This run uses the ASAP7 PDK with modified .lib files. The gates' delay, capacitance and power values were changed, so the results differ from those of the original ASAP7. The other PDK files (.lef, .gds, wire RC) are unchanged.

<file path="src/rtl/whack_judge.sv">
// Debounces the registered key stream into single press events and judges each
// press against the raised mole, keeping saturating hit and miss counters.
module whack_judge #(
  parameter int unsigned DEBOUNCE_CYCLES = 4,
  parameter int unsigned NUM_HOLES       = 9,
  parameter int unsigned SCORE_W         = 8
) (
  input  logic               clk,
  input  logic               reset,
  input  logic [3:0]         key,
  input  logic [3:0]         mole_pos,
  input  logic               mole_up,
  input  logic               clear,
  output logic               hit,
  output logic               miss,
  output logic [3:0]         last_key,
  output logic [SCORE_W-1:0] score,
  output logic [SCORE_W-1:0] miss_count
);

  localparam int unsigned CNT_W = $clog2(DEBOUNCE_CYCLES + 1);
  localparam logic [3:0]       KEY_NONE = 4'd15;
  localparam logic [3:0]       HOLES    = 4'(NUM_HOLES);
  localparam logic [CNT_W-1:0] CNT_ONE  = CNT_W'(1);
  localparam logic [CNT_W-1:0] CNT_MAX  = CNT_W'(DEBOUNCE_CYCLES);
  localparam bit               SINGLE   = (DEBOUNCE_CYCLES == 1);

  typedef enum logic [1:0] {
    IDLE     = 2'd0,
    DEBOUNCE = 2'd1,
    HELD     = 2'd2,
    RELEASE  = 2'd3
  } state_t;

  state_t           state_q, state_d;
  logic [3:0]       cand_q, cand_d;
  logic [CNT_W-1:0] cnt_q, cnt_d;
  logic [CNT_W-1:0] cnt_inc_c;
  logic             valid_c;
  logic             match_c;
  logic             fire_c;

  assign valid_c   = (key < HOLES);
  assign cnt_inc_c = cnt_q + CNT_ONE;
  // An event always fires on a valid sample equal to the candidate, so key names the press.
  assign match_c   = mole_up && (mole_pos < HOLES) && (mole_pos == key);

  // State register
  always_ff @(posedge clk or negedge reset) begin
    if (!reset) begin
      state_q <= IDLE;
      cand_q  <= KEY_NONE;
      cnt_q   <= '0;
    end else begin
      state_q <= state_d;
      cand_q  <= cand_d;
      cnt_q   <= cnt_d;
    end
  end

  // Press/release debounce and event strobe
  always_comb begin
    state_d = state_q;
    cand_d  = cand_q;
    cnt_d   = cnt_q;
    fire_c  = 1'b0;
    case (state_q)
      IDLE: begin
        if (valid_c) begin
          cand_d = key;
          cnt_d  = CNT_ONE;
          if (SINGLE) begin
            state_d = HELD;
            fire_c  = 1'b1;
          end else begin
            state_d = DEBOUNCE;
          end
        end
      end
      DEBOUNCE: begin
        if (!valid_c) begin
          state_d = IDLE;
        end else if (key == cand_q) begin
          cnt_d = cnt_inc_c;
          if (cnt_inc_c == CNT_MAX) begin
            state_d = HELD;
            fire_c  = 1'b1;
          end
        end else begin
          cand_d = key;
          cnt_d  = CNT_ONE;
        end
      end
      HELD: begin
        if (!valid_c) begin
          cnt_d   = CNT_ONE;
          state_d = SINGLE ? IDLE : RELEASE;
        end
      end
      RELEASE: begin
        if (valid_c) begin
          state_d = HELD;
        end else begin
          cnt_d = cnt_inc_c;
          if (cnt_inc_c == CNT_MAX) state_d = IDLE;
        end
      end
      default: state_d = IDLE;
    endcase
  end

  // Registered judgement outputs; clear beats increment but not the pulse
  always_ff @(posedge clk or negedge reset) begin
    if (!reset) begin
      hit        <= 1'b0;
      miss       <= 1'b0;
      last_key   <= KEY_NONE;
      score      <= '0;
      miss_count <= '0;
    end else begin
      hit  <= fire_c && match_c;
      miss <= fire_c && !match_c;
      if (fire_c) last_key <= cand_d;
      if (clear) begin
        score <= '0;
      end else if (fire_c && match_c && (score != '1)) begin
        score <= score + SCORE_W'(1);
      end
      if (clear) begin
        miss_count <= '0;
      end else if (fire_c && !match_c && (miss_count != '1)) begin
        miss_count <= miss_count + SCORE_W'(1);
      end
    end
  end

endmodule

</file>
<file path="config.mk">
export PLATFORM = asap7
export DESIGN_NAME = whack_judge
export DESIGN_NICKNAME = d
export VERILOG_FILES = /design/src/rtl/whack_judge.sv
export SDC_FILE = /design/constraint.sdc
export NUM_CORES = 1
export LEC_CHECK = 0
export ABC_AREA = 1
export BUFFER_PORTS_ARGS = -buffer_cell BUFx2_ASAP7_75t_R
export CORE_AREA = 0.8 0.8 9.2 9.4
export CORNER = TC
export DETAILED_ROUTE_END_ITERATION = 16
export DIE_AREA = 0 0 10 10.2
export MAX_ROUTING_LAYER = M5
export PLACE_DENSITY = 0.76
export RECOVER_POWER = 25
export REMOVE_ABC_BUFFERS = 1
export SYNTH_ARGS = -nofsm -noshare
export SYNTH_HDL_FRONTEND = slang
export SYNTH_SLANG_ARGS = --single-unit
export TC_NLDM_LIB_FILES = /design/modified/asap7sc7p5t_AO_RVT_TT_nldm_211120.lib /design/modified/asap7sc7p5t_INVBUF_RVT_TT_nldm_220122.lib /design/modified/asap7sc7p5t_OA_RVT_TT_nldm_211120.lib /design/modified/asap7sc7p5t_SIMPLE_RVT_TT_nldm_211120.lib /design/modified/asap7sc7p5t_SEQ_RVT_TT_nldm_220123.lib
</file>
<file path="constraint.sdc">
# times in ps, capacitances in fF
create_clock -name clk -period 235 [get_ports clk]
set_input_delay 23.5 -clock clk [delete_from_list [all_inputs] [get_ports clk]]
set_output_delay 23.5 -clock clk [all_outputs]
set_load 2 [all_outputs]
</file>
<file path="asap7_excerpts/config.mk">
# Some lines of asap7/config.mk
# The design's config.mk overrides what is set with ?=.
export DONT_USE_CELLS          = *x1p*_ASAP7* *xp*_ASAP7*
export DONT_USE_CELLS          += SDF* ICG*
export MIN_ROUTING_LAYER       ?= M2
export MIN_CLK_ROUTING_LAYER   ?= M4
export MAX_ROUTING_LAYER       ?= M7
</file>
<file path="asap7_excerpts/tech.lef">
# Some lines of asap7/lef/asap7_tech_1x_201209.lef
LAYER M1
  TYPE ROUTING ;
  DIRECTION VERTICAL ;
  PITCH 0.036 ;
  WIDTH 0.018 ;
END M1
LAYER M2
  TYPE ROUTING ;
  DIRECTION HORIZONTAL ;
  WIDTH 0.018 ;
  PITCH 0.045 0.036 ;
END M2
LAYER M3
  TYPE ROUTING ;
  DIRECTION VERTICAL ;
  PITCH 0.036 ;
  WIDTH 0.018 ;
END M3
LAYER M4
  TYPE ROUTING ;
  DIRECTION HORIZONTAL ;
  PITCH 0.048 ;
  WIDTH 0.024 ;
END M4
LAYER M5
  TYPE ROUTING ;
  DIRECTION VERTICAL ;
  PITCH 0.048 ;
  WIDTH 0.024 ;
END M5
LAYER M6
  TYPE ROUTING ;
  DIRECTION HORIZONTAL ;
  PITCH 0.064 ;
  WIDTH 0.032 ;
END M6
LAYER M7
  TYPE ROUTING ;
  DIRECTION VERTICAL ;
  PITCH 0.064 ;
  WIDTH 0.032 ;
  TYPE ROUTING ;
  DIRECTION VERTICAL ;
END M7
# Some lines of asap7/lef/asap7sc7p5t_28_R_1x_220121a.lef
SITE asap7sc7p5t
  CLASS CORE ;
  SIZE 0.054 BY 0.270 ;
END asap7sc7p5t
</file>
<file path="asap7_excerpts/setRC.tcl">
# Some lines of asap7/setRC.tcl
# Resistance in kohm and capacitance in fF, per um of wire. Final timing uses extracted values instead.
set_layer_rc -layer M2 -resistance 4.62311E-02 -capacitance 1.84542E-01
set_layer_rc -layer M3 -resistance 3.63251E-02 -capacitance 1.53955E-01
set_layer_rc -layer M4 -resistance 2.03083E-02 -capacitance 1.89434E-01
set_layer_rc -layer M5 -resistance 1.93005E-02 -capacitance 1.71593E-01
set_layer_rc -layer M6 -resistance 1.18619E-02 -capacitance 1.76146E-01
set_layer_rc -layer M7 -resistance 1.25311E-02 -capacitance 1.47030E-01
set_wire_rc -signal -resistance 3.23151E-02 -capacitance 1.73323E-01
set_wire_rc -clock -resistance 5.13971E-02 -capacitance 1.44549E-01
</file>
<file path="asap7_excerpts/modified/cells.lib">
/* modified .lib (not the original values) */
/* Excerpt of the modified library that the flow read. It holds, for a selection of cell families,
   the type with the most total area after synthesis. Some cells of the worst setup path after
   layout are included. Some of that path's arcs have their delay table, with only the index points
   near the path's slews and loads. The other tables are samples, cut to their first index points.
   Units and nominal conditions, the same in each file, are given once. Everything else is left out.
   */
/* /design/modified/asap7sc7p5t_AO_RVT_TT_nldm_211120.lib (modified) */
library (asap7sc7p5t_AO_RVT_TT_nldm_211120) {
  delay_model : table_lookup;
  capacitive_load_unit (1,ff);
  leakage_power_unit : "1pW";
  time_unit : "1ps";
  voltage_unit : "1V";
  nom_voltage : 0.7;
  lu_table_template (delay_template_7x7_x1) {
    variable_1 : input_net_transition;
    variable_2 : total_output_net_capacitance;
  }
  cell (AO21x1_ASAP7_75t_R) {
    area : 0.08748;
    leakage_power () {
      value : 172.293;
    }
    pin (Y) {
      direction : output;
      function : "(A1 * A2) + (B)";
      timing () {
        related_pin : "A1";
        timing_sense : positive_unate;
        timing_type : combinational;
        cell_rise (delay_template_7x7_x1) {
          index_1 ("5, 10");
          index_2 ("0.72, 1.44, 2.88");
          values ( \
            "24.233, 28.9894, 37.6321", \
            "25.8432, 30.5973, 39.2321" \
          );
        }
      }
    }
    pin (A1) {
      direction : input;
      capacitance : 0.467061;
    }
    pin (A2) {
      direction : input;
      capacitance : 0.478817;
    }
    pin (B) {
      direction : input;
      capacitance : 0.479419;
    }
  }
}
/* /design/modified/asap7sc7p5t_INVBUF_RVT_TT_nldm_220122.lib (modified) */
library (asap7sc7p5t_INVBUF_RVT_TT_nldm_211120) {
  lu_table_template (delay_template_7x7_x1) {
    variable_1 : input_net_transition;
    variable_2 : total_output_net_capacitance;
  }
  power_lut_template (power_template_7x7_x1) {
    variable_1 : input_transition_time;
    variable_2 : total_output_net_capacitance;
  }
  cell (BUFx2_ASAP7_75t_R) {
    area : 0.0729;
    leakage_power () {
      value : 170.532;
    }
    pin (Y) {
      direction : output;
      function : "A";
    }
    pin (A) {
      direction : input;
      capacitance : 0.379338;
    }
  }
  cell (BUFx6f_ASAP7_75t_R) {
    area : 0.1458;
    pin (Y) {
      direction : output;
      function : "A";
      timing () {
        related_pin : "A";
        timing_sense : positive_unate;
        timing_type : combinational;
        cell_rise (delay_template_7x7_x1) {
          index_1 ("20, 40, 80");
          index_2 ("2.88, 5.76");
          values ( \
            "24.8541, 27.8866", \
            "31.135, 34.2603", \
            "39.6992, 42.9712" \
          );
        }
      }
    }
    pin (A) {
      direction : input;
      capacitance : 0.854038;
    }
  }
  cell (INVx1_ASAP7_75t_R) {
    area : 0.04374;
    leakage_power () {
      value : 123.293;
    }
    pin (Y) {
      direction : output;
      function : "!A";
      internal_power () {
        related_pin : "A";
        rise_power (power_template_7x7_x1) {
          index_1 ("5, 10, 20");
          index_2 ("0.72, 1.44, 2.88");
          values ( \
            "0.147107, 0.150956, 0.153556", \
            "0.140647, 0.144278, 0.14539", \
            "0.138382, 0.140677, 0.14524" \
          );
        }
      }
    }
    pin (A) {
      direction : input;
      capacitance : 0.613729;
    }
  }
  cell (INVx2_ASAP7_75t_R) {
    area : 0.05832;
    pin (Y) {
      direction : output;
      function : "!A";
      timing () {
        related_pin : "A";
        timing_sense : negative_unate;
        timing_type : combinational;
        cell_rise (delay_template_7x7_x1) {
          index_1 ("10, 20, 40, 80");
          index_2 ("1.44, 2.88, 5.76, 11.52");
          values ( \
            "7.86538, 10.628, 16.0938, 26.9532", \
            "10.5172, 14.0782, 19.7415, 30.5073", \
            "14.1255, 19.0793, 26.4206, 37.6202", \
            "19.0237, 25.8805, 36.1953, 51.1755" \
          );
        }
      }
    }
    pin (A) {
      direction : input;
      capacitance : 1.18088;
    }
  }
}
/* /design/modified/asap7sc7p5t_OA_RVT_TT_nldm_211120.lib (modified) */
library (asap7sc7p5t_OA_RVT_TT_nldm_211120) {
  lu_table_template (delay_template_7x7_x1) {
    variable_1 : input_net_transition;
    variable_2 : total_output_net_capacitance;
  }
  cell (OAI21x1_ASAP7_75t_R) {
    area : 0.11664;
    leakage_power () {
      value : 214.33;
    }
    pin (Y) {
      direction : output;
      function : "(!A1 * !A2) + (!B)";
      timing () {
        related_pin : "A1";
        timing_sense : negative_unate;
        timing_type : combinational;
        cell_rise (delay_template_7x7_x1) {
          index_1 ("5, 10");
          index_2 ("0.72, 1.44, 2.88");
          values ( \
            "12.1913, 15.5541, 22.2279", \
            "13.9813, 17.3779, 24.0938" \
          );
        }
      }
    }
    pin (A1) {
      direction : input;
      capacitance : 1.07903;
    }
    pin (A2) {
      direction : input;
      capacitance : 0.923922;
    }
    pin (B) {
      direction : input;
      capacitance : 1.21317;
    }
  }
}
/* /design/modified/asap7sc7p5t_SIMPLE_RVT_TT_nldm_211120.lib (modified) */
library (asap7sc7p5t_SIMPLE_RVT_TT_nldm_211120) {
  lu_table_template (delay_template_7x7_x1) {
    variable_1 : input_net_transition;
    variable_2 : total_output_net_capacitance;
  }
  power_lut_template (power_template_7x7_x1) {
    variable_1 : input_transition_time;
    variable_2 : total_output_net_capacitance;
  }
  cell (AND4x1_ASAP7_75t_R) {
    area : 0.10206;
    leakage_power () {
      value : 179.649;
    }
    pin (Y) {
      direction : output;
      function : "(A * B * C * D)";
      timing () {
        related_pin : "A";
        timing_sense : positive_unate;
        timing_type : combinational;
        cell_rise (delay_template_7x7_x1) {
          index_1 ("10, 20, 40, 80");
          index_2 ("1.44, 2.88");
          values ( \
            "31.4042, 38.2848", \
            "33.9597, 40.8678", \
            "39.1461, 46.0595", \
            "46.29, 53.3587" \
          );
        }
      }
    }
    pin (A) {
      direction : input;
      capacitance : 0.558943;
    }
    pin (B) {
      direction : input;
      capacitance : 0.51937;
    }
    pin (C) {
      direction : input;
      capacitance : 0.516346;
    }
    pin (D) {
      direction : input;
      capacitance : 0.533712;
    }
  }
  cell (NAND2x1_ASAP7_75t_R) {
    area : 0.08748;
    leakage_power () {
      value : 187.945;
    }
    pin (Y) {
      direction : output;
      function : "(!A) + (!B)";
      timing () {
        related_pin : "A";
        timing_sense : negative_unate;
        timing_type : combinational;
        cell_fall (delay_template_7x7_x1) {
          index_1 ("5, 10, 20");
          index_2 ("1.44, 2.88");
          values ( \
            "8.7229, 12.4941", \
            "9.95595, 13.7483", \
            "11.9582, 16.0048" \
          );
        }
      }
      internal_power () {
        related_pin : "B";
        rise_power (power_template_7x7_x1) {
          index_1 ("5, 10, 20");
          index_2 ("0.72, 1.44, 2.88");
          values ( \
            "0.176444, 0.183463, 0.189148", \
            "0.169503, 0.175002, 0.181363", \
            "0.162636, 0.16682, 0.173158" \
          );
        }
      }
    }
    pin (A) {
      direction : input;
      capacitance : 0.722834;
    }
    pin (B) {
      direction : input;
      capacitance : 0.722942;
    }
  }
  cell (NAND3x1_ASAP7_75t_R) {
    area : 0.16038;
    pin (Y) {
      direction : output;
      function : "(!A) + (!B) + (!C)";
      timing () {
        related_pin : "A";
        timing_sense : negative_unate;
        timing_type : combinational;
        cell_fall (delay_template_7x7_x1) {
          index_1 ("5, 10, 20, 40");
          index_2 ("1.44, 2.88, 5.76");
          values ( \
            "8.28504, 11.9951, 19.3212", \
            "9.6298, 13.3196, 20.6892", \
            "12.0917, 16.1952, 23.5079", \
            "15.3376, 20.7811, 29.3351" \
          );
        }
      }
    }
    pin (A) {
      direction : input;
      capacitance : 0.944313;
    }
    pin (B) {
      direction : input;
      capacitance : 0.920041;
    }
    pin (C) {
      direction : input;
      capacitance : 0.88184;
    }
  }
  cell (NOR2x1_ASAP7_75t_R) {
    area : 0.08748;
    leakage_power () {
      value : 141.969;
    }
    pin (Y) {
      direction : output;
      function : "(!A * !B)";
      timing () {
        related_pin : "A";
        timing_sense : negative_unate;
        timing_type : combinational;
        cell_rise (delay_template_7x7_x1) {
          index_1 ("5, 10");
          index_2 ("0.72, 1.44");
          values ( \
            "14.434, 18.7974", \
            "16.7724, 21.1703" \
          );
        }
      }
    }
    pin (A) {
      direction : input;
      capacitance : 0.961306;
    }
    pin (B) {
      direction : input;
      capacitance : 0.976493;
    }
  }
  cell (OR3x1_ASAP7_75t_R) {
    area : 0.08748;
    leakage_power () {
      value : 236.1;
    }
    pin (Y) {
      direction : output;
      function : "(A) + (B) + (C)";
      timing () {
        related_pin : "A";
        timing_sense : positive_unate;
        timing_type : combinational;
        cell_rise (delay_template_7x7_x1) {
          index_1 ("5, 10, 20");
          index_2 ("0.72, 1.44");
          values ( \
            "15.6995, 19.3107", \
            "17.6769, 21.2812", \
            "21.0694, 24.6824" \
          );
        }
      }
    }
    pin (A) {
      direction : input;
      capacitance : 0.514613;
    }
    pin (B) {
      direction : input;
      capacitance : 0.481164;
    }
    pin (C) {
      direction : input;
      capacitance : 0.481413;
    }
  }
  cell (TIEHIx1_ASAP7_75t_R) {
    area : 0.04374;
    leakage_power () {
      value : 1.69229;
    }
    pin (H) {
      direction : output;
      function : "1";
    }
  }
  cell (XNOR2x2_ASAP7_75t_R) {
    area : 0.16038;
    leakage_power () {
      value : 331.152;
    }
    pin (Y) {
      direction : output;
      function : "(A * B) + (!A * !B)";
      timing () {
        related_pin : "A";
        timing_sense : positive_unate;
        timing_type : combinational;
        when : "B";
        cell_rise (delay_template_7x7_x1) {
          index_1 ("5, 10, 20");
          index_2 ("1.44, 2.88");
          values ( \
            "29.9411, 34.9941", \
            "31.5197, 36.5721", \
            "34.5936, 39.6292" \
          );
        }
      }
    }
    pin (A) {
      direction : input;
      capacitance : 0.748944;
    }
    pin (B) {
      direction : input;
      capacitance : 0.724068;
    }
  }
}
/* /design/modified/asap7sc7p5t_SEQ_RVT_TT_nldm_220123.lib (modified) */
library (asap7sc7p5t_SEQ_RVT_TT_nldm_220123) {
  lu_table_template (delay_template_7x7) {
    variable_1 : input_net_transition;
    variable_2 : total_output_net_capacitance;
  }
  power_lut_template (passive_power_template_7x1) {
    variable_1 : input_transition_time;
  }
  cell (DFFASRHQNx1_ASAP7_75t_R) {
    area : 0.37908;
    leakage_power () {
      value : 360.694;
    }
    pin (QN) {
      direction : output;
      function : "IQN";
      timing () {
        related_pin : "CLK";
        timing_sense : non_unate;
        timing_type : rising_edge;
        cell_fall (delay_template_7x7) {
          index_1 ("10, 20, 40, 80");
          index_2 ("1.44, 2.88");
          values ( \
            "76.0195, 87.5607", \
            "80.2855, 91.8289", \
            "87.48, 99.0269", \
            "97.9171, 109.467" \
          );
        }
      }
    }
    pin (CLK) {
      direction : input;
      capacitance : 0.370319;
      internal_power () {
        when : "(!D * !RESETN * !SETN * !QN)";
        rise_power (passive_power_template_7x1) {
          index_1 ("5, 10, 20");
          values ( \
            "0.178899, 0.176952, 0.173683" \
          );
        }
      }
    }
    pin (D) {
      direction : input;
      capacitance : 0.449343;
    }
    pin (RESETN) {
      direction : input;
      capacitance : 0.591832;
    }
    pin (SETN) {
      direction : input;
      capacitance : 0.86356;
    }
    ff (IQN,IQNN) {
      clear : "!SETN";
      clocked_on : "CLK";
      next_state : "!D";
      preset : "!RESETN";
    }
  }
}
</file>
The following results are with the modified .lib, not the original.
## Cells and area after synthesis, for the excerpt's cell types

Instances and area:

| cell | count | area (µm²) |
|---|---|---|
| DFFASRHQNx1 | 31 | 11.751 |
| NAND2x1 | 86 | 7.523 |
| NAND3x1 | 33 | 5.293 |
| INVx1 | 73 | 3.193 |
| OAI21x1 | 9 | 1.050 |
| INVx2 | 14 | 0.816 |
| AO21x1 | 5 | 0.437 |
| OR3x1 | 4 | 0.350 |
| XNOR2x2 | 2 | 0.321 |
| AND4x1 | 2 | 0.204 |
| BUFx2 | 2 | 0.146 |
| BUFx6f | 1 | 0.146 |
| NOR2x1 | 1 | 0.087 |
| TIEHIx1 | 1 | 0.044 |
| other types (9) | 31 | 4.316 |
| all cells | 295 | 35.677 |

## Cell delays on the worst setup path of the routed design

With extracted wires. A load is pins plus wire; the timer also models wire resistance, so a delay can differ from the table's value at that load.

- Path type: register to register
- Launch clock arrival: 61.3 ps

Arcs:

| cell | timing arc | transitions | wire delay to the input (ps) | input slew (ps) | output load (fF) | arc delay (ps) | arrival at the output (ps) |
|---|---|---|---|---|---|---|---|
| DFFASRHQNx1 | CLK to QN | rise to fall | 0.0 | 36.6 | 2.12 | 91.6 | 152.9 |
| INVx2 | A to Y | fall to rise | 0.1 | 42.3 | 1.98 | 16.2 | 169.3 |
| NAND2x1 | A to Y | rise to fall | 0.2 | 18.7 | 2.10 | 13.4 | 182.9 |
| INVx2 | A to Y | fall to rise | 0.2 | 16.9 | 3.96 | 14.8 | 198.0 |
| AND4x1 | A to Y | rise to rise | 0.6 | 20.6 | 2.76 | 40.3 | 238.8 |
| NAND3x1 | A to Y | rise to fall | 0.3 | 32.3 | 2.19 | 16.6 | 255.7 |
| NAND3x2 | A to Y | fall to rise | 0.2 | 21.7 | 5.78 | 22.6 | 278.5 |
| BUFx6f | A to Y | rise to rise | 0.2 | 35.9 | 1.15 | 28.0 | 306.7 |
| NAND3x1 | A to Y | rise to fall | 0.1 | 8.9 | 1.71 | 10.0 | 316.8 |
| NAND2x2 | A to Y | fall to rise | 0.3 | 15.9 | 0.94 | 11.9 | 328.9 |

- Arrival time: 329.1 ps
- Required time: 275.1 ps
- Path slack: -54.0 ps

The following results are with the modified .lib, not the original.
==> metrics <==
outcome=complete, but fails checks; failing checks=setup timing; Die ar.=102 um2; CP Cell Sequence=INVx2 > NAND2x1 > INVx2 > AND4x1 > NAND3x1 > NAND3x2 > BUFx6f > NAND3x1 > NAND2x2; Buffers on Ports=33; Lkg Pwr=84.2 nW; via count=2603; Fill cells=325; Pwr Total=0.000493 W; Wirelength per Cell=1.45 um; fmax=3460 MHz; post-synthesis xor/xnor area fraction=2.29%; std cell rows=31; reported max-cap violation count=0; Max Clock Skew=5.75 ps; Max VDD drop=0.00277 V; RSZ-0062 raised after global routing=yes; final net count=442; Power Density=9290 nW/um2; final WL=714 um; IO Count=34; clock transition at the registers of the reported paths=37 ps; M4 WL=44 um; Startpoint Class=register; Max transition margin=67.5%; clock latency on the worst-skew pair=61 ps; Crit. End Element=register; Final period util=123%; iteration-0 DRC count of the detailed router=21; root buffer cell=BUFx2; via/cell ratio=5.28; grt ovf=0; largest net degree at the start of global routing=22; Pre-antenna DRT Iters=4; Post-DP HPWL=482 um; share of cells above drive strength 1=39.7%; DRC Markers=0; Mapped Cells=295; endpoints failing setup=32; TritonCTS Sinks=31; post-synthesis compound-gate area fraction=6.29%; WL M2=248 um; routability congestion estimate=0.603; Adder-Cell Fraction of Synth Area=0%; TritonCTS clock tree=built; Hold Vio Cnt, Final=0; CTS Buf Count=5; first-pass GRT wire length=1130 um; M3 routed WL=407 um; Die Y=10.2 um; CP max stage cell=DFFASRHQNx1; core area=70.1 um2; # diodes=0; antenna viol nets, final=0; Synth async-reset ratio=100%; Slew @ Worst Pin=104 ps; WS Path Type=reg2reg; Max Buffers Root-to-Sink=2; synthesized cell area=35.7 um2; GRT Util Overall=11.4%; Finished Layout Cells=493; largest family of logic cells by synthesized area=simple AND/OR/NAND/NOR gates; Synth Warn #=1; post-synthesis register bit count=31; Unique masters post-synth=23; minimum clock period=289 ps; WHS=4.32 ps; vias in the first global route=2609; slowest cell delay on critical path=92 ps; post-synthesis simple-gate area fraction=45.8%; CP required=275 ps; P&R area growth vs syn=48.6%; Syn Area/Cell=0.121 um2; register area share after synthesis=32.9%; H-tree depth=2; worst hold path type=in2reg; initial core utilization=50.9%; critical path fanouts, max=5; PnR worst setup slack=-54.0 ps; Worst EP arrival=329 ps; Inst Count DP=456; Final Slew Violations=0; Die X=10 um; top_reg_cell synth=DFFASRHQNx1
==> path summary, 6_finish.rpt <==
kind / startpoint / to / slack, ps / cells past startpoint
worst min register to register: score[7] / score[7] / 76 / 3
worst max-delay path: score[0] / score[6] / -54 / 9
worst min-delay path: key[0] / cand_q[0] / 4 / 4
worst max register to register: score[0] / score[6] / -54 / 9
max in group asynchronous: reset / cand_q[2] / 166 / 4
min in group asynchronous: reset / miss_count[0] / 15 / 4
==> area by class of cell <==
class	count	area [um2]	share of cell area (%)
clock inverters	1	0.0583	0.110
clock buffers	7	0.802	1.51
flip-flops and latches	31	11.8	22.2
inverters	88	4.18	7.89
multi-input cells	171	20.3	38.3
repair buffers	102	12.8	24.1
tie cells	31	1.36	2.56
well taps	62	1.81	3.41
==> per-stage QoR <==
step	worst slack, ps	utilization (%)	TNS [ps]	cell area (um2)
after floorplan	-41.6	-	-686	36.6
after global placement	-40.9	66.6	-716	46.7
after detailed placement	-49.0	66.6	-858	46.7
after CTS	-48.9	73.8	-910	51.7
after global routing	-63.0	75.7	-1331	53.0
final	-54.0	75.7	-924	53.0
==> repair_timing <==
| action | in CTS | in global routing |
|---|---|---|
| hold buffers | 7 | 0 |
| endpoints found under the setup margin | 38 | 43 |
| pin swaps | 21 | 4 |
| endpoints found under the hold margin | 14 | 0 |
| resized for setup | 45 | 9 |
| setup buffers | 19 | 9 |
==> worst max-delay path: cells and delay by family (launching register included) <==
kind	cells	cell delay [ps]
buffers and inverters	3	59
flip-flops	1	92
AND/OR/NAND/NOR	6	115
==> synth_stat cells (2+ instances only) <==
library cell,number,area share (%)
NAND2x1,86,21
INVx1,73,8.9
NAND3x1,33,15
DFFASRHQNx1,31,33
INVx2,14,2.3
NAND2x2,14,5.7
OAI21x1,9,2.9
OA21x2,6,1.7
AO21x1,5,1.2
OR3x1,4,0.98
OR2x2,3,0.74
AND4x1,2,0.57
BUFx2,2,0.41
NAND3x2,2,1.6
XNOR2x2,2,0.90
XOR2x2,2,0.90
==> per-layer routing <==
metal	global-route usage (%)	vias to the layer above	share of wire (%)
M1	-	1089	-
M2	17.0	1395	35
M3	20.7	102	57
M4	2.24	17	6.2
M5	1.92	0	1.8
M6	-	0	0
M7	-	-	0
==> power breakdown <==
part / switching (W) / internal, W / leakage (nW) / total (W)
clock network: 0.0000486 / 0.0000394 / 1.36 / 0.0000879
registers: 0.0000201 / 0.000102 / 6.24 / 0.000122
logic: 0.000144 / 0.000139 / 76.6 / 0.000283
total: 0.000213 / 0.000279 / 84.2 / 0.000493
==> layout by cell type (no fill, tap or decap) <==
master and instances:
AO21x1 5, AND4x2 1, BUFx16f 1, BUFx4f 1
NOR2x1 1, INVx2 21, NAND3x1 29, DFFASRHQNx1 31
OAI22x1 1, OR3x1 4, AND4x1 1, OA21x2 6
BUFx3 1, NAND3x2 6, TIEHIx1 31, XNOR2x2 2
OAI21x1 9, XNOR2x1 1, NAND2x1 80, BUFx6f 73
XOR2x2 2, INVx4 1, INVx1 67, OR2x2 3
NAND2x2 20, BUFx2 33
==> flip-flops by register name, indices dropped and copies added, names as in the netlist <==
name        flops
cand_q          4
cnt_q           3
hit             1
last_key        4
miss            1
miss_count      8
score           8
state_q         2
==> cell families after synthesis <==
kind of cell,after synthesis
AOI/OAI and AO/OA,21
xor gates and xnor gates,5
buffers and inverters,92
DFF,31
other,1
and+or+nand+nor,145
(Power assumes the default switching activity.)
